`config.mk`:
```
export PLATFORM = asap7
export DESIGN_NAME = uart_tx_arbiter
export DESIGN_NICKNAME = d
export VERILOG_FILES = /design/src/rtl/uart_tx_arbiter.sv
export SDC_FILE = /design/constraint.sdc
export NUM_CORES = 1
export LEC_CHECK = 0
export ABC_AREA = 1
export BUFFER_PORTS_ARGS = -buffer_cell BUFx4_ASAP7_75t_R
export CORE_MARGIN = 1
export CORE_UTILIZATION = 35
export CORNER = TC
export DETAILED_ROUTE_END_ITERATION = 6
export GPL_ROUTABILITY_DRIVEN = 0
export SLEW_MARGIN = 25
export SYNTH_ARGS = -nofsm -noshare
export SYNTH_HDL_FRONTEND = slang
export SYNTH_SLANG_ARGS = --single-unit
```
`constraint.sdc`:
```
# times in ps, capacitances in fF
create_clock -name clk -period 320 [get_ports clk]
set_input_delay 32 -clock clk [delete_from_list [all_inputs] [get_ports clk]]
set_output_delay 32 -clock clk [all_outputs]
set_load 0.5 [all_outputs]
```
`src/rtl/uart_tx_arbiter.sv`:
```
// Round-robin arbiter sharing one UART transmitter between NUM_REQ byte sources.
// Optional macro UART_ARB_PRIORITY_EN makes requester 0 high priority.
module uart_tx_arbiter #(
   parameter int NUM_REQ       = 4,
   parameter int ID_W          = 2,
   parameter int START_TIMEOUT = 4096,
   parameter int GAP_CYCLES    = 16
) (
   input  logic                   clk,
   input  logic                   reset,
   input  logic [NUM_REQ-1:0]     req_valid,
   input  logic [NUM_REQ*8-1:0]   req_data,
   output logic [NUM_REQ-1:0]     req_ready,
   input  logic                   tx_busy,
   output logic [7:0]             tx_data,
   output logic                   tx_start,
   output logic [ID_W-1:0]        grant_id,
   output logic                   arb_busy,
   output logic                   timeout_err
);

   localparam int LW = (START_TIMEOUT > 1) ? $clog2(START_TIMEOUT) : 1;
   localparam int GW = (GAP_CYCLES > 1) ? $clog2(GAP_CYCLES) : 1;

   typedef enum logic [1:0] {IDLE, LAUNCH, DRAIN, GAP} state_t;

   state_t            state;
   logic [ID_W-1:0]   ptr;
   logic [LW-1:0]     launch_cnt;
   logic [GW-1:0]     gap_cnt;
   logic [ID_W-1:0]   winner;
   logic [ID_W-1:0]   idx;
   logic [NUM_REQ-1:0] scan_mask;
   logic              found;
   logic              grant;
   logic [7:0]        sel_data;

`ifdef UART_ARB_PRIORITY_EN
   logic              prev_zero;
`endif

   // Scan from the requester after the last winner, wrapping, so the last winner is served last.
   always_comb begin
      winner    = '0;
      idx       = '0;
      found     = 1'b0;
      scan_mask = req_valid;
`ifdef UART_ARB_PRIORITY_EN
      // Requester 0 yields one turn after winning so the others are not starved.
      if (req_valid[0] && (!prev_zero || req_valid[NUM_REQ-1:1] == '0)) begin
         winner = '0;
         found  = 1'b1;
      end else begin
         scan_mask[0] = 1'b0;
      end
`endif
      for (int k = 1; k <= NUM_REQ; k++) begin
         idx = ID_W'((int'(ptr) + k) % NUM_REQ);
         if (!found && scan_mask[idx]) begin
            winner = idx;
            found  = 1'b1;
         end
      end
   end

   always_comb begin
      sel_data = '0;
      for (int i = 0; i < NUM_REQ; i++) begin
         if (winner == ID_W'(i)) sel_data = req_data[i*8 +: 8];
      end
   end

   assign grant     = (state == IDLE) && !tx_busy && (|req_valid) && !reset;
   assign req_ready = grant ? (NUM_REQ'(1) << winner) : '0;

   always_ff @(posedge clk) begin
      if (reset) begin
         state       <= IDLE;
         ptr         <= ID_W'(NUM_REQ - 1);
         launch_cnt  <= '0;
         gap_cnt     <= '0;
         tx_data     <= '0;
         tx_start    <= 1'b0;
         grant_id    <= '0;
         arb_busy    <= 1'b0;
         timeout_err <= 1'b0;
`ifdef UART_ARB_PRIORITY_EN
         prev_zero   <= 1'b0;
`endif
      end else begin
         timeout_err <= 1'b0;
         case (state)
            IDLE: begin
               if (grant) begin
                  tx_data    <= sel_data;
                  grant_id   <= winner;
                  tx_start   <= 1'b1;
                  arb_busy   <= 1'b1;
                  launch_cnt <= '0;
                  state      <= LAUNCH;
`ifdef UART_ARB_PRIORITY_EN
                  if (winner == '0) begin
                     prev_zero <= 1'b1;
                  end else begin
                     ptr       <= winner;
                     prev_zero <= 1'b0;
                  end
`else
                  ptr        <= winner;
`endif
               end
            end
            LAUNCH: begin
               if (tx_busy) begin
                  tx_start <= 1'b0;
                  state    <= DRAIN;
               end else if (launch_cnt == LW'(START_TIMEOUT - 1)) begin
                  // Transmitter never answered: drop the byte and fall into the gap.
                  tx_start    <= 1'b0;
                  timeout_err <= 1'b1;
                  gap_cnt     <= '0;
                  state       <= GAP;
               end else begin
                  launch_cnt <= launch_cnt + 1'b1;
               end
            end
            DRAIN: begin
               if (!tx_busy) begin
                  gap_cnt <= '0;
                  state   <= GAP;
               end
            end
            GAP: begin
               if (GAP_CYCLES == 0 || gap_cnt == GW'(GAP_CYCLES - 1)) begin
                  arb_busy <= 1'b0;
                  state    <= IDLE;
               end else begin
                  gap_cnt <= gap_cnt + 1'b1;
               end
            end
            default: begin
               arb_busy <= 1'b0;
               tx_start <= 1'b0;
               state    <= IDLE;
            end
         endcase
      end
   end

endmodule
```
==> impl_results.md, run 1 <==
* FF-to-FF setup slack at -33 ps
* Sum Neg Setup Slack at -425 ps
* LEAKAGE at 50.6 nW
* Total gr overflow at 0
* # nets final at 495
* Sequential Power Share at 24.8%
* Drc violations at 0
* Tot Pwr at 633 µW
* Clock power frac at 12.8%
* Register bit total from synthesis at 33
* Combinational power share at 62.3%
* Pre-antenna DRT Iters at 2
* Critical path type: reg -> out
* Final Max Tran Viols at 0
* Largest net degree at the start of global routing at 22
* Fmax at 2.71 GHz
* Clock tree buffer depth at 2
* Io pins at 56
* Worst skew pair latency at 55 ps
* Pint at 367 µW
* RSZ-0062 raised after global routing: true
* Vias at 3117
* Post-synth top cells: INVx1 (58), NOR2x1 (44), DFFHQNx1 (33), NAND2x1 (33), AOI21x1 (32)
* CP delay by family, top: simple AND/OR/NAND/NOR gates
* Data required time of the worst path at 288 ps
* Largest cells by area after synthesis: DFFHQNx1 (23%), NOR2x1 (9.2%), AOI21x1 (9.0%)
* Die Span Y at 12.9 µm
* CP Cell Sequence: BUFx3, XOR2x2, OAI21x1, NAND2x2, NOR2x2, NAND3x1, NAND2x2, NAND2x2, NOR2x1, BUFx4f
* Hold Path End: tx_data[0]
* Max FO, Critical Path at 5
* Switching share of power at 42.0%
* Worst-Margin Slew at 106 ps
* Worst vdd ir at 5570 µV
* # placed instances at 514
* Start point of the worst min-delay path: req_data[8]
* Hold buffers post-CTS at 0
* Clock slew at reported path FFs at 22 ps
* Wl on M2 at 327 µm
* Fin. Hold Viols at 0
* Syn_nets at 392
* Row count at 40
* Critical path launch point type: register
* P per Cell Area at 11300 nW/µm²
* Root buffer cell: BUFx4
* M4 wire length at 48 µm
* Most used cell, CP: NAND2x2
* Share of the synthesized area in the top cell type at 23.1%
* Buffer and inverter count on the worst path at 2
* Max incr delay on CP at 60 ps
* N_diodes at 0
* FF-to-FF End: tx_data[6]
* Die span in x at 12.9 µm
* Setup violators final at 14
* Register area share after synthesis at 23.1%
* Critical Path AT at 337 ps
* Max H-tree Level at 2
* Wire per inst at 1.54 µm
* Post-Syn Area at 41.7 µm²
* Most frequent cell after synthesis: INVx1
* Port bufs at 55
* FF-to-FF path depth at 13
* Routed WL at 827 µm
* Clock sinks at 33
* Critical-path top delay cell: DFFHQNx1
* Setup Skew at 3.12 ps
* DRT iter0 DRCs at 36
* Area growth syn-to-layout at 34.0%
* HPWL reported at the end of detailed placement at 669 µm
* Hold_ws at 5.90 ps
* Netlist cell types at 32
* Tcrit/Tclk final at 115%
* Failing checks: negative setup slack
* Worst r2r src: ptr[0]
* DR WL M3 at 415 µm
* Global Route Usage Sum at 6.29%
* Share of post-route cells with drive strength above 1 at 38.7%
* Vias in the first global route at 3160
* Global-route wire length before repair at 1390 µm
* Max-slew headroom at 66.8%
* Number of routed nets with antenna violations at 0
* Status: complete, but fails checks
* Syn_area_per_cell at 0.118 µm²
* Final period demand of the worst path at 368 ps
* Setup ws final at -48.5 ps
* Switching pwr at 266 µW
* Ys async rst share at 0%
* HP Class: in -> reg
* Largest area contributor in the netlist: DFFHQNx1
* CORE AREA at 117 µm²
* Vias/cell at 5.80
* Syn Inst Count at 353
* Crit. End Element: primary output
* Non-Filler Instances at 537
* Clock buffer count from CTS at 5
* Max cap viols at 0
* YS warnings at 1
* Top_reg_cell synth: DFFHQNx1
* Die area at 167 µm²
* Starting Density at 35.6%
* CTS tree: built
* Pre-CTS WS at -10.6 ps
* Hold Path Stages at 3
[worst max path at each step]
stage                start           end  slack (ps)  cells after the start
floorplan           ptr[0]    tx_data[4]           7                     12
global placement    ptr[0]    tx_data[4]          -7                     10
detailed placement  ptr[0]    tx_data[4]         -11                     10
CTS                 ptr[0]  req_ready[2]         -54                     10
global route        ptr[0]  req_ready[1]         -64                     10
finish              ptr[0]  req_ready[3]         -48                     10
[cells in the final DEF, fill, tap and decap left out, types with 11 or more instances in the layout]
| master | n |
|---|---|
| AOI21x1 | 32 |
| BUFx4 | 57 |
| INVx1 | 58 |
| DFFHQNx1 | 33 |
| OAI21x1 | 22 |
| BUFx3 | 42 |
| AO21x1 | 23 |
| NOR3x1 | 17 |
| NOR2x1 | 40 |
| OA21x2 | 11 |
| NAND2x1 | 28 |
[per-stage QoR]
| step | utilization, % | cell area, µm² |
|---|---|---|
| detailed placement | 43.9 | 51.5 |
| finish | 47.6 | 55.9 |
| global placement | 43.9 | 51.5 |
| global route | 47.6 | 55.9 |
| floorplan | - | 41.7 |
| CTS | 47.1 | 55.2 |
[power by group through the flow]
stage	logic (mW)	clock network, mW	registers, mW
global route	0.414	0.0863	0.158
floorplan	0.260	0	0.161
CTS	0.387	0.0835	0.157
finish	0.395	0.0812	0.157
detailed placement	0.331	0	0.163
global placement	0.329	0	0.163
[state kept, by name, summed over array words and instances (netlist names)]
name	count
state	2
ptr	2
arb_busy	1
grant_id	2
tx_start	1
tx_data	8
gap_cnt	4
timeout_err	1
launch_cnt	12
[cell families after synthesis]
logic type / Yosys count / synth area share, %
AND/OR/NAND/NOR: 150 / 40.1
XOR/XNOR: 5 / 1.96
buffers and inverters: 75 / 11.4
AO/OA/AOI/OAI: 90 / 23.5
flip-flops: 33 / 23.1
[layer usage]
| metal | GRT usage, % | share of wire, % | up-vias |
|---|---|---|---|
| M1 | - | - | 1326 |
| M2 | 14.3 | 40 | 1631 |
| M3 | 13.0 | 50 | 114 |
| M4 | 1.56 | 5.8 | 46 |
| M5 | 1.69 | 4.4 | 0 |
| M6 | 0 | 0 | 0 |
| M7 | 0 | 0 | - |
[worst min-delay path: cells and delay by family]
kind / cells / cell delay [ps]
AO/OA/AOI/OAI: 2 / 21
buffers and inverters: 1 / 22
[final cells by class]
cell class / instances / area [µm²]
Sequential cell: 33 / 9.62
Inverter: 60 / 2.71
Tap cell: 80 / 2.33
Clock buffer: 7 / 0.700
Fill cell: 616 / 61.4
Clock inverter: 1 / 0.0729
Multi-Input combinational cell: 245 / 28.6
Timing Repair Buffer: 111 / 11.8
[what timing repair did]
item                                    CTS  global route
gates cloned                              2             0
gates resized for setup                  31             8
setup buffers                             9             5
pin swaps                                36            16
endpoints found under the setup margin   12            15
Power figures use the tool's default switching activity.
==> run 2: changes to the inputs <==
Settings changed: CORE_ASPECT_RATIO from default to 1.25.
==> run 2 against run 1 <==
The flow still finishes with violations (negative setup slack). Global-route usage up 0.13 points. Combinational power decreased by 5%. Non-clock buffer count decreased by 9. Total power shrank 3.3%. Clock power fell by 4.2%. Core utilization decreased by 0.099 points. Final cell count shrank 0.37%. Clock skew about the same. Die area rose by 0.16%. Setup slack worse by 11 ps. First-iteration DRC count decreased by 31%. Wire length grew 0.36%. Largest cell class unchanged. Largest power group unchanged.
==> impl_results.md, run 2 (synthesized netlist as in run 1, its figures left out) <==
* Hold_ws at 6.13 ps
* Share of post-route cells with drive strength above 1 at 36.2%
* Global Route Usage Sum at 6.42%
* Die area at 167 µm²
* Data required time of the worst path at 288 ps
* WP depth at 12
* Worst-Margin Slew at 97.0 ps
* Area growth syn-to-layout at 31.7%
* # placed instances at 513
* CP Cell Sequence: BUFx6f, BUFx12f, XOR2x2, OAI21x1, NAND2x2, BUFx6f, AOI21x1, NAND2x1, NAND2x2, NAND2x2, NOR2x1, BUFx4f
* LEAKAGE at 50.1 nW
* CP delay by family, top: simple AND/OR/NAND/NOR gates
* Total gr overflow at 0
* Clock sinks at 33
* Fin. Hold Viols at 0
* Largest register by flop count: launch_cnt
* HP Class: in -> reg
* Sequential Power Share at 25.8%
* Worst vdd ir at 3230 µV
* N_diodes at 0
* Most common cell after layout, fill and taps aside: INVx1
* Worst Setup SP: ptr[0]
* RSZ-0062 raised after global routing: true
* DRT iter0 DRCs at 25
* Clock tree buffer depth at 2
* Starting Density at 36.1%
* Status: complete, but fails checks
* Combinational power share at 61.5%
* Switching share of power at 41.5%
* Clock buffer count from CTS at 5
* Non-Filler Instances at 535
* Clock slew at reported path FFs at 21 ps
* CORE AREA at 115 µm²
* Number of routed nets with antenna violations at 0
* Critical path launch point type: register
* Critical-path top delay cell: DFFHQNx1
* FF-to-FF path depth at 14
* DR WL M3 at 424 µm
* Max cap viols at 0
* Worst r2r src: ptr[0]
* Root buffer cell: BUFx4
* Vias at 3092
* Crit. End Element: primary output
* Setup violators final at 12
* Wl on M2 at 310 µm
* M4 wire length at 53 µm
* Max reg flops at 12
* Die Span Y at 14.2 µm
* Layout fillers at 621
* CTS tree: built
* Hold buffers post-CTS at 0
* FF-to-FF setup slack at -46 ps
* Vias/cell at 5.78
* Port bufs at 55
* Pint at 358 µW
* Final Max Tran Viols at 0
* Final period demand of the worst path at 380 ps
* Max H-tree Level at 2
* Setup ws final at -60.0 ps
* Fmax at 2.63 GHz
* Io pins at 56
* Most used cell, CP: NAND2x2
* Routed WL at 830 µm
* FF-to-FF End: tx_data[6]
* Worst skew pair latency at 55 ps
* Vias in the first global route at 3226
* Global-route wire length before repair at 1410 µm
* Failing checks: negative setup slack
* Biggest regs: launch_cnt (12), tx_data (8), gap_cnt (4)
* Die span in x at 11.8 µm
* Most frequent cells in the layout: INVx1 (58), BUFx4 (56), NOR2x1 (39)
* Critical Path AT at 348 ps
* Max FO, Critical Path at 6
* Wire per inst at 1.55 µm
* P per Cell Area at 11100 nW/µm²
* Max incr delay on CP at 54 ps
* Critical path type: reg -> out
* Worst Setup EP: req_ready[0]
* Buffer and inverter count on the worst path at 4
* Row count at 44
* # nets final at 486
* HPWL reported at the end of detailed placement at 671 µm
* Switching pwr at 254 µW
* Tcrit/Tclk final at 119%
* Max-slew headroom at 69.7%
* Largest net degree at the start of global routing at 22
* Pre-antenna DRT Iters at 3
* Clock power frac at 12.7%
* Drc violations at 0
* Setup Skew at 3.12 ps
run 2: cell type report:
| type | instances | area, µm² | area share (%) |
|---|---|---|---|
| flip-flops and latches | 33 | 9.62 | 17.5 |
| clock buffers | 7 | 0.700 | 1.27 |
| multi-input cells | 245 | 28.0 | 51.0 |
| repair buffers | 102 | 11.4 | 20.7 |
| well taps | 88 | 2.57 | 4.67 |
| inverters | 60 | 2.68 | 4.89 |
run 2: power groups by stage:
stage	clock (mW)	sequential, mW	combinational [mW]
after floorplan	0	0.161	0.260
after global placement	0	0.163	0.326
after detailed placement	0	0.163	0.328
after CTS	0.0800	0.158	0.367
after global routing	0.0832	0.159	0.395
final	0.0778	0.158	0.377
run 2: worst min-delay path by stage:
stage                            start  slack [ps]  cells after the start         end
after global routing       req_data[9]           5                      3  tx_data[1]
after CTS                 req_data[10]           6                      3  tx_data[2]
final                     req_data[10]           6                      3  tx_data[2]
after detailed placement      tx_start          65                      3    tx_start
after floorplan            req_data[8]          41                      2  tx_data[0]
after global placement      tx_data[6]          66                      2  tx_data[6]
run 2: tightest hold or removal path: stages:
cell and delay [ps]:
BUFx4 22, AOI21x1 12, AOI21x1 10
run 2: what timing repair did:
| item | in CTS | in global routing |
|---|---|---|
| endpoints found under the setup margin | 9 | 14 |
| cloned | 0 | 0 |
| pin swaps | 20 | 11 |
| setup buffers | 14 | 3 |
| resized for setup | 21 | 8 |
run 2: metal layers:
metal / up-vias / track usage, % / share of wire (%)
M7: - / 0 / 0
M6: 0 / 0 / 0
M5: 0 / 2.05 / 4.9
M4: 45 / 1.79 / 6.4
M3: 109 / 14.1 / 51
M2: 1626 / 13.0 / 37
M1: 1312 / - / -
run 2: stage by stage:
stage                     power (mW)  util [%]  worst slack (ps)  TNS, ps  instance area (µm²)
after floorplan                0.421         -              7.41        0                 41.7
after global placement         0.489      44.3             -3.81    -19.5                 51.2
after detailed placement       0.491      44.3             -5.86    -30.5                 51.2
after CTS                      0.605      47.0             -61.0     -415                 54.3
after global routing           0.637      47.6             -72.5     -716                 54.9
final                          0.612      47.6             -60.0     -568                 54.9
==> run 3: changes to the inputs <==
Clock period 320 ps to 345 ps, I/O delays scaled along.
==> run 3 against run 2 <==
The run still ends with negative setup slack unresolved. Critical endpoint is now req_ready[3]. Sequential power is 7% lower. Clock power is 6.8% lower. Largest power group unchanged. Global-route usage hardly changed. Die area stayed put. First-iteration DRC count is 56% higher. Total power is 8.4% lower. Flip-flop and latch count stayed put. Clock skew is 0.14 ps higher. Hold slack better by 3.2 ps. Final area is 1.8% lower. Core utilization is 0.86 points lower. Via count is 1.3% lower.
==> impl_results.md, run 3 (synthesized netlist as in run 1, its figures left out) <==
* FF-to-FF setup slack at -15 ps
* Max-slew headroom at 63.1%
* Final Max Tran Viols at 0
* Max cap viols at 0
* Routed WL at 854 µm
* CORE AREA at 115 µm²
* Setup Skew at 3.26 ps
* Largest register by flop count: launch_cnt
* # placed instances at 501
* WP depth at 11
* Drc violations at 0
* Crit. End Element: primary output
* Fmax at 2.62 GHz
* Worst Setup SP: ptr[0]
* Start point of the worst min-delay path: req_data[10]
* Sum Neg Setup Slack at -225 ps
* Worst r2r src: ptr[0]
* Die Span Y at 14.2 µm
* Vias at 3053
* Vias in the first global route at 3124
* Critical-path top delay cell: DFFHQNx1
* Clock buffer count from CTS at 5
* HP Class: in -> reg
* LEAKAGE at 47.3 nW
* Global-route wire length before repair at 1370 µm
* Worst-Margin Slew at 118 ps
* Gr busiest metal: M3
* HPWL reported at the end of detailed placement at 661 µm
* Max reg flops at 12
* Starting Density at 36.1%
* Row count at 44
* M3 Resource Use GR at 14.5%
* Total gr overflow at 0
* Largest net degree at the start of global routing at 23
* Setup ws final at -36.5 ps
* Data required time of the worst path at 311 ps
* CP delay by family, top: simple AND/OR/NAND/NOR gates
* Hold buffers post-CTS at 0
* Fin. Hold Viols at 0
* # nets final at 475
* GRT M4 Usage at 1.79%
* N_diodes at 0
* Buffer and inverter count on the worst path at 3
* CP Cell Sequence: BUFx6f, BUFx3, NOR2x1, OAI21x1, NAND2x1, NOR2x2, NAND3x1, NAND2x2, NAND2x2, NOR2x1, BUFx4f
* Vias/cell at 5.83
* Most common cell after layout, fill and taps aside: INVx1
* Number of routed nets with antenna violations at 0
* Layout Utilization at 46.7%
* Max FO, Critical Path at 7
* CTS tree: built
* Critical path launch point type: register
* Status: complete, but fails checks
* DRT iter0 DRCs at 39
* Most frequent cells in the layout: INVx1 (58), BUFx4 (57), NOR2x1 (40)
* Max H-tree Level at 2
* Port bufs at 55
* Setup violators final at 12
* Die area at 167 µm²
* Root buffer cell: BUFx4
* P per Cell Area at 10400 nW/µm²
* Clock sinks at 33
* Clock tree buffer depth at 2
* Critical Path AT at 347 ps
* Pre-CTS WS at -1.64 ps
* Area growth syn-to-layout at 29.3%
* FF-to-FF End: tx_data[7]
* Worst skew pair latency at 55 ps
* FF-to-FF path depth at 14
* Clock slew at reported path FFs at 21 ps
* Die span in x at 11.8 µm
* RSZ-0062 raised after global routing: true
* Grt M2 use at 12.4%
* Share of post-route cells with drive strength above 1 at 36.0%
* Failing checks: negative setup slack
* Non-Filler Instances at 524
* Tcrit/Tclk final at 111%
* Biggest regs: launch_cnt (12), tx_data (8), gap_cnt (4)
* Global Route Usage Sum at 6.39%
* Wire per inst at 1.63 µm
* Max incr delay on CP at 63 ps
* Final period demand of the worst path at 381 ps
* Critical path type: reg -> out
* Pre-antenna DRT Iters at 4
* Worst Setup EP: req_ready[3]
* Io pins at 56
* Worst vdd ir at 3010 µV
run 3: cell count changes in the layout (fill, tap and decap cells not counted), sizes merged:
cell / delta
BUF: -11
run 3: worst min path at each step:
stage / end / slack, ps / cells past startpoint
after CTS: tx_data[1] / 9 / 3
after global placement: tx_start / 65 / 3
after detailed placement: tx_start / 65 / 3
final: tx_data[2] / 9 / 3
after floorplan: tx_data[0] / 44 / 2
after global routing: tx_data[1] / 8 / 3
run 3: worst min-delay path: stages:
cell	delay [ps]
BUFx4	22
AOI21x1	13
AOI21x1	9
run 3: final cells by class:
| type | count | area [µm²] |
|---|---|---|
| inverters | 60 | 2.68 |
| clock buffers | 7 | 0.700 |
| multi-input cells | 245 | 28.6 |
| well taps | 88 | 2.57 |
| flip-flops and latches | 33 | 9.64 |
| fillers | 611 | 61.6 |
| repair buffers | 91 | 9.77 |
run 3: timing repair:
| action | in CTS | in global routing |
|---|---|---|
| setup buffers | 10 | 6 |
| gates cloned | 1 | 0 |
| setup endpoints to repair | 4 | 12 |
| pin swaps | 16 | 23 |
| resized for setup | 18 | 16 |
| endpoints found under the hold margin | 0 | 0 |
run 3: stage by stage:
stage               hold slack [ps]  area [µm²]  power, mW
floorplan                      43.6        41.7      0.390
global placement               65.2        49.8      0.436
detailed placement             64.5        49.8      0.437
CTS                            8.63        52.4      0.534
global route                   8.00        53.9      0.582
finish                         9.29        53.9      0.560
run 3: routing by layer:
metal / routed length [µm] / share of wire, %
M2: 306 / 36
M4: 55 / 6.4
M5: 44 / 5.2
M7: 0 / 0
M3: 448 / 52
M6: 0 / 0
run 3: power breakdown:
part           switching [mW]  internal [mW]  leakage [nW]
sequential             0.0112          0.136          7.37
clock                  0.0381         0.0344         0.801
combinational           0.191          0.150          39.1
